--- src/rtl/imem_loader.sv ---
// ---------------------------------------------------------------------------
// imem_loader
//
// Byte-serial program loader for the instruction memory. Takes a
// length-prefixed byte stream over a valid/ready handshake:
//    LEN_HI, LEN_LO (N, big-endian word count), N x 4 data bytes MSB first,
//    [checksum byte when LOADER_CHECKSUM_EN is defined]
// It assembles big-endian 32-bit words and writes each one to consecutive
// word addresses starting at BASE_ADDR. The CPU is held for the whole load.
//
// Optional feature macro: LOADER_CHECKSUM_EN
//    defined   - a trailing XOR checksum byte (XOR of every byte since start,
//                length bytes included) is required; a mismatch aborts to ERR.
//    undefined - no CHECK state, no accumulator; last WRITE goes to DONE.
//
// Parameters:
//    BASE_ADDR  byte address of the first word written
//    DEPTH      instruction memory capacity in words (max accepted N)
//
// Ports:
//    clk         rising-edge clock
//    rst         synchronous active-high reset
//    start       begin a load (honoured in IDLE, DONE and ERR only)
//    byte_valid  source has a byte on byte_data
//    byte_data   stream byte
//    byte_ready  loader accepts a byte this cycle
//    imem_we     one-cycle write strobe
//    imem_addr   word-aligned byte address of the write
//    imem_wdata  assembled instruction word
//    cpu_hold    stalls PC/pipeline while loading (and after an abort)
//    done        level: last load completed
//    error       level: last load aborted
//    word_count  words written in the current or last load
// ---------------------------------------------------------------------------
module imem_loader #(
   parameter logic [31:0] BASE_ADDR = 32'd0,
   parameter int          DEPTH     = 64
) (
   input  logic        clk,
   input  logic        rst,
   input  logic        start,
   input  logic        byte_valid,
   input  logic [7:0]  byte_data,
   output logic        byte_ready,
   output logic        imem_we,
   output logic [31:0] imem_addr,
   output logic [31:0] imem_wdata,
   output logic        cpu_hold,
   output logic        done,
   output logic        error,
   output logic [15:0] word_count
);

`ifdef LOADER_CHECKSUM_EN
   typedef enum logic [2:0] {
      S_IDLE, S_LEN_HI, S_LEN_LO, S_DATA, S_WRITE, S_CHECK, S_DONE, S_ERR
   } state_t;
`else
   typedef enum logic [2:0] {
      S_IDLE, S_LEN_HI, S_LEN_LO, S_DATA, S_WRITE, S_DONE, S_ERR
   } state_t;
`endif

   localparam logic [16:0] DEPTH_W = 17'(DEPTH);

   state_t      state, state_next;
   logic [15:0] len;
   logic [1:0]  byte_idx;
   logic [31:0] shreg;
   logic        xfer;
   logic        restart;
   logic [15:0] n_in;
   logic [15:0] wc_inc;

   // next-cycle values of the registered status outputs
   logic        ready_next, we_next, hold_next, done_next, err_next;

`ifdef LOADER_CHECKSUM_EN
   logic [7:0]  csum;
`endif

   assign xfer    = byte_valid && byte_ready;
   assign restart = start && (state == S_IDLE || state == S_DONE || state == S_ERR);
   // length as it will be latched on the LEN_LO transfer
   assign n_in    = {len[15:8], byte_data};
   assign wc_inc  = word_count + 16'd1;

   assign imem_addr  = BASE_ADDR + {14'd0, word_count, 2'b00};
   assign imem_wdata = shreg;

   // ---------------------------------------------------------------- state
   always_ff @(posedge clk) begin
      if (rst) state <= S_IDLE;
      else     state <= state_next;
   end

   // ------------------------------------------------------ next state/outs
   always_comb begin
      state_next = state;
      case (state)
         S_IDLE, S_DONE, S_ERR: begin
            if (start) state_next = S_LEN_HI;
         end
         S_LEN_HI: begin
            if (xfer) state_next = S_LEN_LO;
         end
         S_LEN_LO: begin
            if (xfer) begin
               if (n_in == 16'd0) begin
`ifdef LOADER_CHECKSUM_EN
                  state_next = S_CHECK;
`else
                  state_next = S_DONE;
`endif
               end else if ({1'b0, n_in} > DEPTH_W) begin
                  state_next = S_ERR;
               end else begin
                  state_next = S_DATA;
               end
            end
         end
         S_DATA: begin
            if (xfer && byte_idx == 2'd3) state_next = S_WRITE;
         end
         S_WRITE: begin
            if (wc_inc == len) begin
`ifdef LOADER_CHECKSUM_EN
               state_next = S_CHECK;
`else
               state_next = S_DONE;
`endif
            end else begin
               state_next = S_DATA;
            end
         end
`ifdef LOADER_CHECKSUM_EN
         S_CHECK: begin
            if (xfer) state_next = (byte_data == csum) ? S_DONE : S_ERR;
         end
`endif
         default: state_next = S_IDLE;
      endcase

      // status outputs are registered off the state being entered
      ready_next = 1'b0;
      we_next    = 1'b0;
      hold_next  = 1'b1;
      done_next  = 1'b0;
      err_next   = 1'b0;
      case (state_next)
         S_IDLE:   hold_next  = 1'b0;
         S_LEN_HI: ready_next = 1'b1;
         S_LEN_LO: ready_next = 1'b1;
         S_DATA:   ready_next = 1'b1;
         S_WRITE:  we_next    = 1'b1;
`ifdef LOADER_CHECKSUM_EN
         S_CHECK:  ready_next = 1'b1;
`endif
         S_DONE: begin
            hold_next = 1'b0;
            done_next = 1'b1;
         end
         S_ERR:    err_next   = 1'b1;  // memory contents invalid: keep CPU held
         default:  hold_next  = 1'b0;
      endcase
   end

   always_ff @(posedge clk) begin
      if (rst) begin
         byte_ready <= 1'b0;
         imem_we    <= 1'b0;
         cpu_hold   <= 1'b0;
         done       <= 1'b0;
         error      <= 1'b0;
      end else begin
         byte_ready <= ready_next;
         imem_we    <= we_next;
         cpu_hold   <= hold_next;
         done       <= done_next;
         error      <= err_next;
      end
   end

   // ------------------------------------------------------------- datapath
   always_ff @(posedge clk) begin
      if (rst) begin
         len        <= 16'd0;
         byte_idx   <= 2'd0;
         shreg      <= 32'd0;
         word_count <= 16'd0;
      end else begin
         if (restart) begin
            word_count <= 16'd0;
            byte_idx   <= 2'd0;
         end
         case (state)
            S_LEN_HI: if (xfer) len[15:8] <= byte_data;
            S_LEN_LO: if (xfer) len[7:0]  <= byte_data;
            S_DATA: begin
               if (xfer) begin
                  shreg    <= {shreg[23:0], byte_data};
                  byte_idx <= byte_idx + 2'd1;  // wraps to 0 after the 4th byte
               end
            end
            S_WRITE:  word_count <= wc_inc;
            default: ;
         endcase
      end
   end

`ifdef LOADER_CHECKSUM_EN
   // running XOR of every byte since start, length bytes included,
   // excluding the checksum byte itself
   always_ff @(posedge clk) begin
      if (rst) begin
         csum <= 8'd0;
      end else if (restart) begin
         csum <= 8'd0;
      end else if (xfer && state != S_CHECK) begin
         csum <= csum ^ byte_data;
      end
   end
`endif

endmodule

--- config.mk ---
export PLATFORM = ihp-sg13g2
export DESIGN_NAME = imem_loader
export DESIGN_NICKNAME = d
export VERILOG_FILES = /design/src/rtl/imem_loader.sv
export SDC_FILE = /design/constraint.sdc
export NUM_CORES = 1
export LEC_CHECK = 0
export ABC_AREA = 1
export ABC_CLOCK_PERIOD_IN_PS = 2600
export CAP_MARGIN = 20
export CELL_PAD_IN_SITES_DETAIL_PLACEMENT = 0
export CELL_PAD_IN_SITES_GLOBAL_PLACEMENT = 1
export CORE_MARGIN = 24
export CORE_UTILIZATION = 48
export DETAILED_ROUTE_END_ITERATION = 8
export DONT_BUFFER_PORTS = 1
export GPL_TIMING_DRIVEN = 0
export PLACE_DENSITY = 0.86
export SLEW_MARGIN = 5
export SYNTH_ARGS = -nofsm -noshare
export SYNTH_HDL_FRONTEND = slang
export SYNTH_SLANG_ARGS = --single-unit
export TNS_END_PERCENT = 10
--- constraint.sdc ---
create_clock -name clk -period 2.6 [get_ports clk]
set_input_delay 0.52 -clock clk [delete_from_list [all_inputs] [get_ports clk]]
set_output_delay 0.52 -clock clk [all_outputs]
set_load 0.02 [all_outputs]
==> results.md, run 1 <==
- Layout area overhead: 17.3%
- Power Total: 2.52 mW
- Ys flop type: dfrbpq_1
- Arr. time, crit path: between 2 and 3 ns
- Worst rel slew slack: between 90% and 100%
- Worst slew pin tran: 0.231 ns
- Initial antenna violation count: 0
- CP endpoint kind: register
- HP Class: reg -> reg
- Final instance area: 8200 sq um
- Number of max-cap violations: 0
- Nets: 616
- Ports: 97
- Crit Path Max Fanout: 8
- Routed len/inst: 23.9 um
- Tapcells: 0
- Remaining DRCs: 0
- Max Slew Vio Count: 0
- Most frequent cells in the layout: 74 x dfrbpq_1, 74 x tiehi, 73 x nand2_1
- Avg Cell Area, Syn: 14.7 sq um
- Clock Latency Late Sink: ~0.34 ns
- H-tree levels: 4
- Root buffer cell: buf_4
- R2r setup slk: 0.27 ns
- RSZ-0062 raised after global routing: no
- Remaining antenna violation count: 0
- # setup viols final: 0
- Core area: 14100 sq um
- Via count: 3277
- Max IR drop VDD: 0.00495 V
- Max-fanout violation count: 1
- Tcrit/Tclk final: 89.5%
- Top cell type's share of synthesized area: 51.9%
- Area post-placement: 7770 sq um
- Initial Util: 49.5%
- CTS Buf Count: 17
- CTS Hold Bufs: 0
- Required @ worst endpoint: roughly 2.8 ns
- Filler cells: 793
- P per Cell Area: a little over 300 nW/um^2
- Initial drt markers: 206
- Gr ovfl total: 0
- First-pass GRT wire length: 22500 um
- P_leak: roughly 400 nW
- Die Area: approximately 28000 sq um
- FP Rows: 31
- Final WL: 14600 um
- GRT Total Usage: 7.05%
- Outcome: finished, violations left
- Port bufs: 0
- Diodes inserted: 0
- Failing checks: fanout limit
- Clock sink count: 74
- Yosys top cell by area: dfrbpq_1
- Initial DRT Pass Iterations: 4
- Die X: 169 um
- Setup_tns: 0 ns
- Worst Skew: 0.00420 ns
- Synth Cell Area: approximately 7000 sq um
- Via density: between 5 and 6
- CP Launch Type: register
- Setup Buffers After CTS: 0
- Post-Synthesis Cells: 477
- Clk buf depth: 2
- Yosys warning count: 1
- Die H: 169 um
- Fin crit period: 2.33 ns
- Top cells by area, synth: dfrbpq_1 52%, a21oi_1 9.1%, nand2_1 7.6%
- Kind of critical path: reg -> reg
- Vias in the first global route: 3321
- CTS tree: done
- Largest net degree at the start of global routing: 17
- HPWL Detailed: 11900 um
- Hold Fails Final Rpt: 0
- Peak Freq: 430 MHz
- Reg clk slew, reported paths: approximately 0.03 ns
- Share of layout cells above drive strength 1: 4.77%
- Register area share after synthesis: 51.9%
- FF+latch count, synth: 74
- Yosys cell types: 28
- Final Wtd Congestion: 0.507
- CTS resizes: 0
[path summary, 6_finish.rpt]
check	startpoint	to	cells past startpoint
worst max-delay path	word_count[0]	error	14
worst min-delay path	byte_idx[1]	byte_idx[1]	2
worst max register to register	word_count[0]	error	14
worst min register to register	byte_idx[1]	byte_idx[1]	2
[layer usage]
layer,GRT usage (%),up-vias,wire length [um]
Metal1,-,1763,-
Metal2,17.1,1442,7770
Metal3,11.4,70,6360
Metal4,0.252,2,422
Metal5,0,-,2
[kinds of logic (layout without fill, tap and decap cells)]
group / Yosys count / after routing / synth area share (%)
compound gates: 124 / 124 / 16.2
xor+xnor: 15 / 15 / 3.12
flops: 74 / 74 / 51.9
other cells: 2 / 90 / 0.208
buf+inv: 116 / 159 / 11.0
simple gates: 146 / 146 / 17.6
[cell type report]
class	instances	area, sq um	area share, %
plain buffers	51	415	5.07
clock buffers	17	392	4.78
multi-input cells	285	2580	31.4
flip-flops and latches	74	3630	44.2
tie cells	90	653	7.97
repair buffers	20	147	1.79
inverters	65	356	4.34
clock inverters	6	32.7	0.398
[per-stage QoR]
stage	std cells	utilization (%)	hold WS, ns	worst slack [ns]
2_1_floorplan	565	-	0.269	0.647
3_3_place_gp	565	54.0	0.279	0.290
3_5_place_dp	584	55.0	0.293	0.213
4_1_cts	607	58.0	0.303	0.220
5_1_grt	608	58.1	0.298	0.0221
6_report	608	58.1	0.298	0.273
[Yosys cell counts (all sizes together) (2+ instances only)]
master,instances
dfrbpq,74
nand2,74
a21oi,70
inv,65
o21ai,53
buf,51
nand3,25
nor2,14
xnor2,13
nand4,9
nor3,9
nand2b,6
nor2b,3
and2,2
nor4,2
xor2,2
[state kept, by name (all words and copies together), names as in the netlist]
register and count:
len 16, state 3, word_count 16, error 1
done 1, imem_wdata 32, byte_idx 2, imem_we 1
cpu_hold 1, byte_ready 1
[power breakdown]
group / switching, mW / internal, mW
Clock: 0.314 / 0.471
Sequential: 0.0179 / 1.58
Combinational: 0.0957 / 0.0401
Total: 0.428 / 2.09
[worst max-delay path: stages (launching register included)]
cell and delay, ns:
dfrbpq_1 0.29, buf_16 0.13, nand3_1 0.18, nor3_2 0.14, nand4_1 0.22, nor3_2 0.20
nand4_1 0.15, buf_2 0.12, nand2_1 0.05, nand2_1 0.07, xnor2_1 0.08, nor2b_2 0.13
nand4_1 0.17, a21oi_1 0.14, nor2b_1 0.12
Power figures use the tool's default switching activity.
==> inputs of run 2 (changes only) <==
- CELL_PAD_IN_SITES_DETAIL_PLACEMENT: 0 -> 1
==> run 2 against run 1 <==
Net effect:
- the run still ends with fanout limit unresolved
- register-to-register slack lost 0.06 ns
- count of clock-buffer cells in the layout is the same
- worst setup slack lost 0.062 ns
- total power is essentially flat
- core utilization grew 0.32 points
- combinational power grew 4%
- fmax shrank 2.6%
- sequential share of layout area shrank 0.24 points
- final area grew 0.55%
- sequential power is essentially flat
- die area is the same
- critical path type unchanged
==> results.md, run 2 (synthesis gave the netlist of run 1 again) <==
- GRT Total Usage: under 10%
- Max Used Layer: Metal4
- Share of layout cells above drive strength 1: under 10%
- Routed len/inst: 26.5 um
- # setup viols final: 0
- Fin worst setup slack: ~0.21 ns
- Worst rel slew slack: between 80% and 90%
- Number of max-cap violations: 0
- Final WL: 16300 um
- Reg clk slew, reported paths: 0.03 ns
- Kind of critical path: reg -> reg
- Filler cells: a little over 1000
- Clk buf depth: 2
- Metal4 wire len: between 500 and 600 um
- Port bufs: 0
- Root buffer cell: buf_4
- Switching Fraction: 17.0%
- Required @ worst endpoint: ~2.8 ns
- Max Slew Vio Count: 0
- Initial DRT Pass Iterations: 4
- P_int: 2.09 mW
- Initial antenna violation count: 0
- Non-filler cells in the finished layout: 614
- CP Launch Type: register
- Largest net degree at the start of global routing: 17
- P_leak: 327 nW
- Worst Skew: around 0.0025 ns
- Nets: 622
- WL Metal3: 6660 um
- CTS tree: done
- Die H: 169 um
- Gate power share: 5.6%
- Via density: 5.49
- Most frequent cells in the layout: 74 x dfrbpq_1, 74 x tiehi, 73 x nand2_1, 73 x buf_1
- HP Class: reg -> reg
- Gr ovfl total: 0
- Largest register FFs: 32
- CTS Hold Bufs: 0
- Placed Cells: 584
- Arr. time, crit path: ~2.6 ns
- HPWL Detailed: about 13000 um
- Outcome: finished, violations left
- Layout area overhead: 18.0%
- Net Sw Power: roughly 430 uW
- First-pass GRT wire length: 25000 um
- Reg area: approximately 3600 sq um
- Dpl ws: 0.135 ns
- CTS resizes: 0
- P per Cell Area: 305 nW/um^2
- Die X: 169 um
- Core area: about 14000 sq um
- Vias in the first global route: 3476
- CTS Buf Count: 17
- Initial Util: between 40 and 50%
- H-tree levels: 4
- Remaining DRCs: 0
- Peak Freq: 419 MHz
- Clock share of power: 30.9%
- Final Wtd Congestion: 0.507
- Via count: 3372
- Die Area: 28400 sq um
- Clock Latency Late Sink: 0.33 ns
- Failing checks: fanout limit
- R2r setup slk: 0.21 ns
- Hold Fails Final Rpt: 0
- Initial drt markers: 152
- Diodes inserted: 0
- Setup_tns: 0 ns
- Max IR drop VDD: 0.00616 V
- Ports: 97
- Power share of the sequential group: 63.5%
- Crit Path Max Fanout: 8
- CP endpoint kind: register
- Final core utilization: 58.4%
- Remaining antenna violation count: 0
- Routed length on Metal2: slightly above 9000 um
- Tcrit/Tclk final: 91.9%
- Fin crit period: 2.39 ns
- Tapcells: 0
- Max-fanout violation count: 1
- FP Rows: 31
- Worst slew pin tran: 0.252 ns
- Area of the multi-input gates: 2580 sq um
- Clock sink count: 74
==> run 2: cell types whose count changed in the layout (fill, tap and decap cells not counted), sizes merged <==
cell	delta
buf	+6
==> run 2: final timing paths <==
| path | startpoint | to | cells after the start |
|---|---|---|---|
| worst max-delay path | word_count[0] | error | 15 |
| worst max register to register | word_count[0] | error | 15 |
| worst min-delay path | byte_idx[1] | byte_idx[1] | 2 |
| worst min register to register | byte_idx[1] | byte_idx[1] | 2 |
==> run 2: per-stage QoR <==
| step | power [mW] | instance area [sq um] | hold WS [ns] |
|---|---|---|---|
| after detailed placement | 1.75 | 7770 | 0.300 |
| final | 2.51 | 8240 | 0.305 |
| after floorplan | 1.71 | 7630 | 0.269 |
| after global placement | 1.74 | 7630 | 0.279 |
| after global routing | 2.60 | 8240 | 0.299 |
| after CTS | 2.53 | 8190 | 0.307 |
==> run 2: timing repair <==
action                                 4_1_cts  5_1_grt
setup endpoints to repair                    0        6
setup buffers                                0        7
endpoints found under the hold margin        0        0
==> run 2: power by group through the flow <==
stage / Combinational, mW / Clock [mW] / Sequential (mW)
after floorplan: 0.101 / 0 / 1.61
after global placement: 0.124 / 0 / 1.61
after detailed placement: 0.137 / 0 / 1.61
after CTS: 0.138 / 0.795 / 1.60
after global routing: 0.161 / 0.845 / 1.60
final: 0.142 / 0.777 / 1.60
==> run 2: layer usage <==
layer,GRT usage (%),vias up
Metal1,-,1779
Metal4,0.394,0
Metal3,11.8,65
Metal5,0,-
Metal2,20.0,1528
==> run 2: worst max-delay path, stage by stage, from the launching register on <==
cell,delay [ns]
dfrbpq_1,0.29
buf_16,0.13
nand2_2,0.06
nor3_2,0.11
nand4_1,0.22
nor3_1,0.21
nand4_1,0.14
buf_2,0.12
nor3_2,0.12
nand3_1,0.18
nand2_1,0.09
nand2_1,0.06
nand2_1,0.05
nand4_1,0.20
a21oi_1,0.16
nor2b_1,0.12
==> run 2: layout make-up <==
class,count,area share [%]
Clock inverter,6,0.396
Inverter,65,4.31
Timing Repair Buffer,26,2.33
Clock buffer,17,4.75
Buffer,51,5.04
Tie cell,90,7.92
Sequential cell,74,44.0
Multi-Input combinational cell,285,31.3
==> inputs of run 3 (changes only) <==
--- a/config.mk
+++ b/config.mk
@@ -9,8 +9,8 @@
 export ABC_CLOCK_PERIOD_IN_PS = 2600
 export CAP_MARGIN = 20
-export CELL_PAD_IN_SITES_DETAIL_PLACEMENT = 1
-export CELL_PAD_IN_SITES_GLOBAL_PLACEMENT = 1
+export CELL_PAD_IN_SITES_DETAIL_PLACEMENT = 0
+export CELL_PAD_IN_SITES_GLOBAL_PLACEMENT = 2
 export CORE_MARGIN = 24
-export CORE_UTILIZATION = 48
+export CORE_UTILIZATION = 39
 export DETAILED_ROUTE_END_ITERATION = 8
 export DONT_BUFFER_PORTS = 1
==> constraint.sdc (replaced) <==
create_clock -name clk -period 2.6 [get_ports clk]
set_input_delay 0.13 -clock clk [delete_from_list [all_inputs] [get_ports clk]]
set_output_delay 0.13 -clock clk [all_outputs]
set_load 0.02 [all_outputs]
==> run 3 against run 2 <==
Net effect:
- the flow still finishes with violations (fanout limit)
- clock skew rose by 0.0053 ns
- largest cell class unchanged
- via count down 4.2%
- fmax rose by 5.2%
- cell count grew 1.3%
- total power grew 0.71%
- final area grew 1.8%
- wire length shrank 3.8%
- core utilization shrank 9.4 points
==> results.md, run 3 (synthesis gave the netlist of run 1 again) <==
- Outcome: finished, violations left
- Failing checks: fanout limit
- Placed Cells: about 580
- Reg area: 3630 sq um
- Worst path bufs/invs: 2
- First-pass GRT wire length: 24200 um
- Kind of critical path: reg -> reg
- Max IR drop VDD: between 0.005 and 0.006 V
- Port bufs: 0
- CP max stage cell: dfrbpq_1
- Share of layout cells above drive strength 1: 4.98%
- Initial antenna violation count: 0
- RSZ-0062 raised after global routing: no
- Number of max-cap violations: 0
- P per Cell Area: 302 nW/um^2
- Crit path cell chain: buf_16 > nand2_2 > nor3_2 > nand4_1 > nor3_1 > nand4_1 > buf_2 > nor3_2 > xnor2_1 > xnor2_1 > nand4_1 > a21oi_1 > nor2b_1
- Routed length on Metal2: between 8000 and 9000 um
- CTS tree: done
- # setup viols final: 0
- Initial Util: 40.8%
- Final core utilization: 49.0%
- Clk buf depth: 2
- Max-fanout violation count: 1
- CP endpoint kind: register
- Hold Fails Final Rpt: 0
- Cell mode on critical path: nand4_1
- Initial drt markers: about 160
- Core area: 17100 sq um
- Crit Path Max Fanout: 8
- Die X: 182 um
- Non-filler cells in the finished layout: between 600 and 700
- Via count: 3229
- Metal4 wire len: 47 um
- Clock Latency Late Sink: 0.33 ns
- Diodes inserted: 0
- Ports: 97
- FP Rows: 34
- Largest register FFs: 32
- Largest net degree at the start of global routing: 17
- Remaining DRCs: 0
- Arr. time, crit path: about 2.5 ns
- Final WL: 15600 um
- Layout area overhead: 20.1%
- Most frequent cells in the layout: 74 x dfrbpq_1, 74 x tiehi, 73 x nand2_1
- Slowest cell delay on critical path: 0.29 ns
- Required @ worst endpoint: 2.81 ns
- Filler cells: approximately 1100
- Die H: 182 um
- Gr ovfl total: 0
- Initial DRT Pass Iterations: 4
- HPWL Detailed: 12500 um
- Area of the multi-input gates: 2580 sq um
- CTS Buf Count: 17
- Max Slew Vio Count: 0
- CTS resizes: 0
- Worst slew pin tran: 0.242 ns
- Vias in the first global route: 3405
- WL Metal3: 7190 um
- Final Wtd Congestion: 0.515
- Worst rel slew slack: 90.4%
- Peak Freq: 440 MHz
- Remaining antenna violation count: 0
- P_leak: between 500 and 600 nW
- HP Class: in -> reg
- Root buffer cell: buf_4
- Die Area: 33100 sq um
- CP Launch Type: register
- Power Total: 2.53 mW
- Nets: 630
- Tapcells: 0
- Setup_tns: 0 ns
- Tcrit/Tclk final: 87.3%
- Clock sink count: 74
- GRT Total Usage: 6.54%
- Delay-heaviest family, CP: simple AND/OR/NAND/NOR gates
- Via density: roughly 5.2
- H-tree levels: 4
- Reg clk slew, reported paths: 0.04 ns
- Worst Skew: 0.00786 ns
- Fin crit period: approximately 2.3 ns
- Routed len/inst: 25.1 um
## run 3: cell types whose count changed in the layout (fill, tap and decap cells not counted), sizes merged
cell / delta
buf: -2
dlygate4sd3: +10
## run 3: area by class of cell
type                            count  area share (%)
Tie cell                           90            7.78
Clock buffer                       17            4.67
Multi-Input combinational cell    285            30.7
Buffer                             51            4.95
Sequential cell                    74            43.2
Inverter                           65            4.24
Clock inverter                      6           0.389
Timing Repair Buffer               34            4.08
## run 3: worst paths after layout
| kind | slack [ns] | endpoint | start | cells after the start |
|---|---|---|---|---|
| hold / removal | 0.05 | state[0] | start | 3 |
| setup / recovery | 0.33 | error | word_count[0] | 13 |
| hold reg to reg | 0.29 | byte_idx[1] | byte_idx[1] | 2 |
| setup reg to reg | 0.33 | error | word_count[0] | 13 |
## run 3: report_power, final
group	internal [mW]	total (mW)	switching, mW
combinational	0.0482	0.149	0.101
sequential	1.58	1.60	0.0183
clock	0.470	0.788	0.317
total	2.10	2.53	0.436
## run 3: tightest hold or removal path: cells and delay by family
kind / cells / cell delay, ns
compound gates: 1 / 0.07
simple gates: 2 / 0.14
## run 3: through the flow
step,cell area (sq um),hold WS (ns),setup WS [ns]
after CTS,8350,0.0370,0.152
after global placement,7630,0.285,0.237
final,8400,0.0507,0.329
after global routing,8400,0.0577,0.0491
after detailed placement,7770,0.274,0.184
after floorplan,7630,0.269,0.647
## run 3: routing by layer
metal,share of wire (%),vias to the layer above,GRT usage [%]
Metal4,0.30,0,0
Metal5,0,-,0
Metal1,-,1785,-
Metal2,54,1422,15.8
Metal3,46,22,10.9
## run 3: timing repair
action | in CTS | in global routing
hold endpoints to repair | 27 | 0
hold buffers | 10 | 0
setup buffers | 0 | 5
endpoints found under the setup margin | 0 | 5
